### src/rtl/fighter_pkg.sv
// Shared definitions for the fighter movement blocks: OLED geometry,
// coordinate width, default sprite size and the motion/walk enums.
package fighter_pkg;

    localparam int OLED_W  = 96;
    localparam int OLED_H  = 64;
    localparam int COORD_W = 7;

    localparam int SPRITE_W_DEF = 16;
    localparam int SPRITE_H_DEF = 20;

    typedef enum logic [1:0] {
        GROUND,
        RISE,
        FALL
    } motion_state_e;

    typedef enum logic [1:0] {
        DIR_NONE,
        DIR_LEFT,
        DIR_RIGHT
    } walk_dir_e;

endpackage

### src/rtl/motion_x_clamp.sv
// Combinational horizontal step: applies one walk step, clamps to the
// screen, then limits the step so this sprite never walks into the
// opponent when the two overlap vertically.
module motion_x_clamp
    import fighter_pkg::*;
(
    input  logic [COORD_W-1:0] pos_x_i,
    input  walk_dir_e          dir_i,
    input  logic [COORD_W-1:0] step_i,
    input  logic [COORD_W-1:0] opp_x_i,
    input  logic               v_overlap_i,
    input  logic [COORD_W-1:0] screen_w_i,
    input  logic [COORD_W-1:0] sprite_w_i,
    output logic [COORD_W-1:0] nx_o
);

    // Two guard bits: one for the sign, one so opp_x+sprite_w cannot
    // overflow even for an off-screen opponent coordinate.
    localparam int XW = COORD_W + 2;

    logic signed [XW-1:0] cur_s;
    logic signed [XW-1:0] step_s;
    logic signed [XW-1:0] opp_s;
    logic signed [XW-1:0] spr_s;
    logic signed [XW-1:0] max_s;
    logic signed [XW-1:0] cand_s;
    logic signed [XW-1:0] lim_s;
    logic                 opp_right;

    assign cur_s     = $signed({2'b00, pos_x_i});
    assign step_s    = $signed({2'b00, step_i});
    assign opp_s     = $signed({2'b00, opp_x_i});
    assign spr_s     = $signed({2'b00, sprite_w_i});
    assign max_s     = $signed({2'b00, screen_w_i}) - spr_s;
    assign opp_right = (opp_x_i >= pos_x_i);

    // Candidate x: step, edge clamp, then body-block toward the opponent.
    // NOTE: every variable written here gets a default first, so no path
    // leaves it holding its old value and no latch is inferred.
    always_comb begin
        cand_s = cur_s;
        lim_s  = '0;

        case (dir_i)
            DIR_RIGHT: cand_s = cur_s + step_s;
            DIR_LEFT:  cand_s = cur_s - step_s;
            default:   cand_s = cur_s;
        endcase

        if (cand_s < 0) begin
            cand_s = '0;
        end else if (cand_s > max_s) begin
            cand_s = max_s;
        end

        // The block only ever shortens a step toward the opponent; it is
        // bounded by the current x so it never pushes this sprite backward.
        // Already-overlapping sprites therefore cannot close in further.
        if (v_overlap_i && dir_i == DIR_RIGHT && opp_right) begin
            lim_s = opp_s - spr_s;
            if (cand_s > lim_s) cand_s = lim_s;
            if (cand_s < cur_s) cand_s = cur_s;
        end else if (v_overlap_i && dir_i == DIR_LEFT && !opp_right) begin
            lim_s = opp_s + spr_s;
            if (cand_s < lim_s) cand_s = lim_s;
            if (cand_s > cur_s) cand_s = cur_s;
        end
    end

    assign nx_o = cand_s[COORD_W-1:0];

endmodule

### src/rtl/fighter_motion.sv
// Per-player movement controller: walking, jump with gravity, screen
// clamp and body-block against the opponent. All state advances only on
// frame_tick; outputs are registered.
// Optional: define FIGHTER_AIR_CONTROL_EN to allow walking while airborne.
module fighter_motion
    import fighter_pkg::*;
#(
    parameter int START_X   = 10,
    parameter int GROUND_Y  = 40,
    parameter int SCREEN_W  = OLED_W,
    parameter int SPRITE_W  = SPRITE_W_DEF,
    parameter int SPRITE_H  = SPRITE_H_DEF,
    parameter int WALK_STEP = 2,
    parameter int JUMP_V    = 6
) (
    input  logic               clk,
    input  logic               rst_n,
    input  logic               frame_tick,
    input  logic               btn_left,
    input  logic               btn_right,
    input  logic               btn_jump,
    input  logic [COORD_W-1:0] opp_x,
    input  logic [COORD_W-1:0] opp_y,
    output logic [COORD_W-1:0] pos_x,
    output logic [COORD_W-1:0] pos_y,
    output logic               airborne,
    output logic               landed
);

    // The jump apex must stay on screen.
    if (JUMP_V * (JUMP_V + 1) / 2 > GROUND_Y) begin : g_jump_too_high
        $error("fighter_motion: JUMP_V peak height exceeds GROUND_Y");
    end

    localparam logic [COORD_W-1:0] START_X_C   = COORD_W'(START_X);
    localparam logic [COORD_W-1:0] GROUND_Y_C  = COORD_W'(GROUND_Y);
    localparam logic [COORD_W:0]   GROUND_Y_W  = (COORD_W + 1)'(GROUND_Y);
    localparam logic [COORD_W-1:0] SCREEN_W_C  = COORD_W'(SCREEN_W);
    localparam logic [COORD_W-1:0] SPRITE_W_C  = COORD_W'(SPRITE_W);
    localparam logic [COORD_W-1:0] SPRITE_H_C  = COORD_W'(SPRITE_H);
    localparam logic [COORD_W-1:0] WALK_STEP_C = COORD_W'(WALK_STEP);
    localparam logic [COORD_W-1:0] JUMP_V_C    = COORD_W'(JUMP_V);

    motion_state_e      state_q, state_d;
    logic [COORD_W-1:0] pos_x_q, pos_x_d;
    logic [COORD_W-1:0] pos_y_q, pos_y_d;
    logic [COORD_W-1:0] vy_q, vy_d;
    logic               jump_req_q, jump_req_d;
    logic               btn_jump_q;
    logic               landed_q, landed_d;

    logic               jump_edge;
    logic [COORD_W-1:0] dy;
    logic               v_overlap;
    walk_dir_e          dir;
    logic [COORD_W-1:0] nx;
    logic [COORD_W:0]   y_sum;
    logic               touchdown;
    logic               move_ok;

    assign jump_edge = btn_jump & ~btn_jump_q;
    assign dy        = (pos_y_q >= opp_y) ? (pos_y_q - opp_y) : (opp_y - pos_y_q);
    assign v_overlap = (dy < SPRITE_H_C);

    // Left and right together cancel out.
    always_comb begin
        case ({btn_right, btn_left})
            2'b10:   dir = DIR_RIGHT;
            2'b01:   dir = DIR_LEFT;
            default: dir = DIR_NONE;
        endcase
    end

    motion_x_clamp u_x_clamp (
        .pos_x_i     (pos_x_q),
        .dir_i       (dir),
        .step_i      (WALK_STEP_C),
        .opp_x_i     (opp_x),
        .v_overlap_i (v_overlap),
        .screen_w_i  (SCREEN_W_C),
        .sprite_w_i  (SPRITE_W_C),
        .nx_o        (nx)
    );

    // Next-state: jump request latch, vertical FSM and horizontal update.
    always_comb begin
        state_d    = state_q;
        pos_x_d    = pos_x_q;
        pos_y_d    = pos_y_q;
        vy_d       = vy_q;
        landed_d   = 1'b0;
        touchdown  = 1'b0;
        y_sum      = '0;
        jump_req_d = jump_req_q | (jump_edge && state_q == GROUND);

        if (frame_tick) begin
            // A request lives for one frame only, used or not.
            jump_req_d = 1'b0;

            case (state_q)
                GROUND: begin
                    if (jump_req_q || jump_edge) begin
                        state_d = RISE;
                        vy_d    = JUMP_V_C;
                    end
                end
                RISE: begin
                    pos_y_d = (pos_y_q > vy_q) ? (pos_y_q - vy_q) : '0;
                    if (vy_q == COORD_W'(1)) begin
                        state_d = FALL;
                        vy_d    = '0;
                    end else begin
                        vy_d = vy_q - COORD_W'(1);
                    end
                end
                FALL: begin
                    vy_d  = (vy_q >= JUMP_V_C) ? JUMP_V_C : (vy_q + COORD_W'(1));
                    y_sum = {1'b0, pos_y_q} + {1'b0, vy_d};
                    if (y_sum >= GROUND_Y_W) begin
                        pos_y_d   = GROUND_Y_C;
                        vy_d      = '0;
                        state_d   = GROUND;
                        landed_d  = 1'b1;
                        touchdown = 1'b1;
                    end else begin
                        pos_y_d = y_sum[COORD_W-1:0];
                    end
                end
                default: begin
                    state_d = GROUND;
                    vy_d    = '0;
                end
            endcase

            if (move_ok) begin
                pos_x_d = nx;
            end
        end
    end

    // Walking is gated by the state at the sampling tick; x is held on the
    // touchdown tick in every build.
`ifdef FIGHTER_AIR_CONTROL_EN
    assign move_ok = !touchdown;
`else
    assign move_ok = (state_q == GROUND);
`endif

    // State registers; reset wins over everything, including a jump.
    // NOTE: rst_n is sampled only on the clock edge here (synchronous), and
    // all sequential state uses <= so every register sees pre-edge values.
    always_ff @(posedge clk) begin
        if (!rst_n) begin
            state_q    <= GROUND;
            pos_x_q    <= START_X_C;
            pos_y_q    <= GROUND_Y_C;
            vy_q       <= '0;
            jump_req_q <= 1'b0;
            btn_jump_q <= 1'b0;
            landed_q   <= 1'b0;
        end else begin
            state_q    <= state_d;
            pos_x_q    <= pos_x_d;
            pos_y_q    <= pos_y_d;
            vy_q       <= vy_d;
            jump_req_q <= jump_req_d;
            btn_jump_q <= btn_jump;
            landed_q   <= landed_d;
        end
    end

    assign pos_x    = pos_x_q;
    assign pos_y    = pos_y_q;
    assign airborne = (state_q != GROUND);
    assign landed   = landed_q;

endmodule
### config.mk
export PLATFORM = asap7
export DESIGN_NAME = fighter_motion
export DESIGN_NICKNAME = d
export VERILOG_FILES = /design/src/rtl/fighter_pkg.sv /design/src/rtl/motion_x_clamp.sv /design/src/rtl/fighter_motion.sv
export SDC_FILE = /design/constraint.sdc
export NUM_CORES = 1
export LEC_CHECK = 0
export BUFFER_PORTS_ARGS = -buffer_cell BUFx2_ASAP7_75t_R
export CAP_MARGIN = 5
export CORE_ASPECT_RATIO = 1.25
export CORE_MARGIN = 0.75
export CORE_UTILIZATION = 56
export CORNER = TC
export CTS_CLUSTER_DIAMETER = 10
export DETAILED_ROUTE_END_ITERATION = 7
export HOLD_SLACK_MARGIN = 8.0
export PLACE_DENSITY = 0.84
export SETUP_SLACK_MARGIN = 15.0
export SKIP_LAST_GASP = 1
export SLEW_MARGIN = 0
export SYNTH_ARGS = -nofsm -noshare
export SYNTH_HDL_FRONTEND = slang
export SYNTH_HIERARCHICAL = 1
export SYNTH_MINIMUM_KEEP_SIZE = 0
export SYNTH_SLANG_ARGS = --single-unit
export TNS_END_PERCENT = 30
### constraint.sdc
# times in ps, capacitances in fF
create_clock -name clk -period 1292 [get_ports clk]
set_input_delay 387.6 -clock clk [delete_from_list [all_inputs] [get_ports clk]]
set_output_delay 387.6 -clock clk [all_outputs]
set_load 0.5 [all_outputs]
==> flow_metrics.env <==
export IMPL_dieArea_um2=204
export IMPL_synthAdderAreaFrac_pct=9.13
export IMPL_p_sw_mw=0.120
export IMPL_area_growth_syn_to_layout_pct=5.80
export IMPL_end_kind="flip-flop"
export IMPL_syn_area_per_cell_um2=0.111
export IMPL_seq_power_share_pct=12.0
export IMPL_diodes=0
export IMPL_synth_distinct_cells=52
export IMPL_synth_compound_gate_area_share_pct=33.9
export IMPL_max_freq_mhz=852
export IMPL_critPathBufInv=3
export IMPL_max_slew_margin_rel_pct=49.0
export IMPL_finalWorstSetupSlack_ps=119
export IMPL_cp_depth=25
export IMPL_switching_share_pct=48.1
export IMPL_gp_congestion=0.601
export IMPL_synth_comb_area_leader="compound AO/OA/AOI/OAI gates"
export IMPL_clk_latency_ps=55
export IMPL_clock_sinks=26
export IMPL_grt_pass1_vias=6958
export IMPL_chipHeight_um=15.8
export IMPL_cp_slowest_cell="OR3x1"
export IMPL_vias_per_cell=7.62
export IMPL_drt_total_wl_um=1980
export IMPL_cts_setup_buffers=0
export IMPL_cap_violations=0
export IMPL_numPlacedInstances=990
export IMPL_cts_max_level=1
export IMPL_grt_setup_unrepaired="false"
export IMPL_fin_crit_sh_pct=90.8
export IMPL_ir_worst_vdd_mv=0.725
export IMPL_dp_hpwl_um=1600
export IMPL_numCtsBuffers=3
export IMPL_drv_slew=0
export IMPL_hold_path_class="flip-flop to flip-flop"
export IMPL_ctsHoldBuffers=0
export IMPL_antenna_left=0
export IMPL_leakage_nw=76.6
export IMPL_synth_simple_area_share_pct=29.2
export IMPL_critPathMaxStageDelay_ps=65
export IMPL_wl_per_cell_um=1.99
export IMPL_start_util_pct=57.1
export IMPL_place_ws_ps=69.6
export IMPL_top_layer_used="M5"
export IMPL_rr_worst_depth=24
export IMPL_m2_length_um=640
export IMPL_wl_m4_um=126
export IMPL_p_int_mw=0.130
export IMPL_r2r_slack_ps=302
export IMPL_layout_drive_gt1_share_pct=36.2
export IMPL_cp_top_family="compound AO/OA/AOI/OAI gates"
export IMPL_gr_usage_all_layers_pct=11.8
export IMPL_outcome="complete, no violations"
export IMPL_hold_viol_final=0
export IMPL_cts_buffer_depth=2
export IMPL_skew_ps=3.26
export IMPL_min_from="pos_x[1]$_SDFFE_PN1P_"
export IMPL_comb_power_share_pct=83.4
export IMPL_drc=0
export IMPL_cts_resized=0
export IMPL_cts_root_buf="BUFx4"
export IMPL_yosysSeqAreaShare_pct=8.30
export IMPL_nets=930
export IMPL_worstSetupPathType="input port to flip-flop"
export IMPL_synth_xor_area_share_pct=10.2
export IMPL_dr_first_iter_drc_count=208
export IMPL_period_minus_slack_ps=1173
export IMPL_r2r_end="pos_x[3]$_SDFFE_PN1P_"
export IMPL_num_rows=52
export IMPL_finalSetupViolCount=0
export IMPL_yosysWarnings=33
export IMPL_m3_length_um=1150
export IMPL_ys_flop_type="DFFHQNx1"
export IMPL_clock_power_share_pct=4.6
export IMPL_path_clk_slew_ps=27
export IMPL_num_io_pins=36
export IMPL_critPathRequiredTime_ps=1344
export IMPL_synth_seq_cells=26
export IMPL_grt_ovfl_total=0
export IMPL_r2r_start="pos_x[1]$_SDFFE_PN1P_"
export IMPL_startpoint_type="input port"
export IMPL_worstPathArrival_ps=1225
export IMPL_grt_pass1_wl_um=3160
export IMPL_fin_cells=993
export IMPL_dieWidth_um=12.9
export IMPL_critPathLaunch="btn_right"
export IMPL_vias=7564
export IMPL_fin_setup_tns_ps=0
export IMPL_crit_end="pos_x[3]$_SDFFE_PN1P_"
export IMPL_port_buffers=35
export IMPL_grt_max_degree=21
export IMPL_tightest_slew_ps=163
export IMPL_fillCellCount=892
export IMPL_cts_tree="built"
export IMPL_power_density_nw_per_um2=2590
export IMPL_first_pass_iters=4
export IMPL_netlist_area_um2=91.3
export IMPL_coreArea_um2=160
export IMPL_synthCells=823
export IMPL_crit_path_max_fanout=14
export IMPL_synthArstFlopShare_pct=0
-- cell usage in the layout, fill, tap and decap left out, types with 9 or more instances in the layout --
master	n
AND2x2	41
NAND2x1	60
TIELOx1	60
OAI21x1	18
MAJx2	34
AO221x1	11
AO22x1	13
INVx1	105
AOI21x1	9
DFFHQNx1	26
BUFx2	35
XNOR2x2	43
AO21x1	53
FAx1	19
OR2x2	25
NOR2x1	26
OA211x2	41
OA21x2	48
AND4x1	18
AND3x1	43
XOR2x2	12
OR3x1	31
OR4x1	14
TIEHIx1	14
-- tightest hold or removal path, delay by kind of cell, from the launching register on --
kind	cells	cell delay, ps
simple gates	1	10
compound gates	1	20
flops	1	57
-- kinds of logic after synthesis --
group / Yosys count
AND/OR/NAND/NOR: 284
AO/OA/AOI/OAI: 250
buffers and inverters: 150
XOR/XNOR: 58
adder cells (fa/ha/maj): 53
flip-flops: 26
other: 2
-- cell type report --
| class | count | area, um^2 | area share (%) |
|---|---|---|---|
| clock buffer | 3 | 0.306 | 0.317 |
| tap | 104 | 3.03 | 3.14 |
| tie | 74 | 3.24 | 3.35 |
| timing repair buffer | 35 | 2.55 | 2.64 |
| sequential | 26 | 7.58 | 7.85 |
| inverter | 106 | 4.65 | 4.81 |
| multi-input combinational | 645 | 75.3 | 77.9 |
-- registers in the layout, summed over array words and instances, names as in the netlist --
| name | flops |
|---|---|
| btn_jump_q | 1 |
| jump_req_q | 1 |
| landed | 1 |
| pos_x | 7 |
| pos_y | 7 |
| state_q | 2 |
| vy_q | 7 |
-- through the flow --
stage	area (um^2)	power (mW)	hold WS, ps	utilization (%)
after global placement	96.3	0.234	69.6	60.2
final	96.6	0.250	70.5	60.4
after global routing	96.6	0.258	71.5	60.4
after detailed placement	96.3	0.235	69.4	60.2
after CTS	96.6	0.246	70.0	60.4
after floorplan	94.5	0.222	67.5	-
-- power by group through the flow --
stage	clock network (mW)	logic (mW)	registers, mW
2_1_floorplan	0	0.193	0.0294
4_1_cts	0.0114	0.205	0.0301
3_5_place_dp	0	0.204	0.0311
5_1_grt	0.0120	0.216	0.0303
3_3_place_gp	0	0.203	0.0311
6_report	0.0114	0.209	0.0301
-- how the worst min path moves through the flow --
stage	to	cells after the start
after floorplan	pos_x[1]$_SDFFE_PN1P_	2
after global placement	pos_x[1]$_SDFFE_PN1P_	2
after detailed placement	pos_x[1]$_SDFFE_PN1P_	2
after CTS	pos_x[1]$_SDFFE_PN1P_	2
after global routing	pos_x[1]$_SDFFE_PN1P_	2
final	pos_x[1]$_SDFFE_PN1P_	2
-- synth_stat cells, types with 3 or more instances --
| master | count | area share (%) |
|---|---|---|
| OA31x2 | 8 | 1.9 |
| MAJx2 | 34 | 4.9 |
| AO21x1 | 53 | 5.1 |
| AND2x2 | 41 | 3.9 |
| AOI221x1 | 6 | 1.3 |
| OR4x1 | 14 | 1.6 |
| INVx1 | 105 | 5.0 |
| OR3x1 | 31 | 3.0 |
| AND5x1 | 7 | 0.89 |
| BUFx2 | 31 | 2.5 |
| AO221x1 | 11 | 1.8 |
| AO21x2 | 3 | 0.34 |
| AO211x2 | 7 | 1.8 |
| AND4x1 | 18 | 2.0 |
| OA22x2 | 5 | 0.80 |
| AO222x2 | 6 | 1.1 |
| BUFx6f | 5 | 0.80 |
| OAI22x1 | 3 | 0.48 |
| AOI21x1 | 9 | 1.1 |
| NOR3x1 | 7 | 1.2 |
| OA21x2 | 48 | 5.4 |
| OA211x2 | 41 | 5.2 |
| AOI211x1 | 8 | 1.5 |
| OAI21x1 | 18 | 2.3 |
| NAND2x1 | 60 | 5.7 |
| XNOR2x2 | 43 | 7.6 |
| XOR2x2 | 12 | 2.1 |
| FAx1 | 19 | 4.2 |
| AO22x1 | 13 | 1.9 |
| BUFx3 | 6 | 0.57 |
| AND3x1 | 43 | 4.1 |
| NOR2x1 | 26 | 2.5 |
| AO32x1 | 6 | 0.77 |
| OR5x1 | 4 | 0.51 |
| OR2x2 | 25 | 2.4 |
| DFFHQNx1 | 26 | 8.3 |
-- metal layers --
layer	track usage, %	vias up
M1	-	2962
M2	22.8	4086
M3	29.8	454
M4	0.751	62
M5	2.45	0
M6	0	0
M7	0	-
No activity file was read; power rests on OpenSTA's default activity.
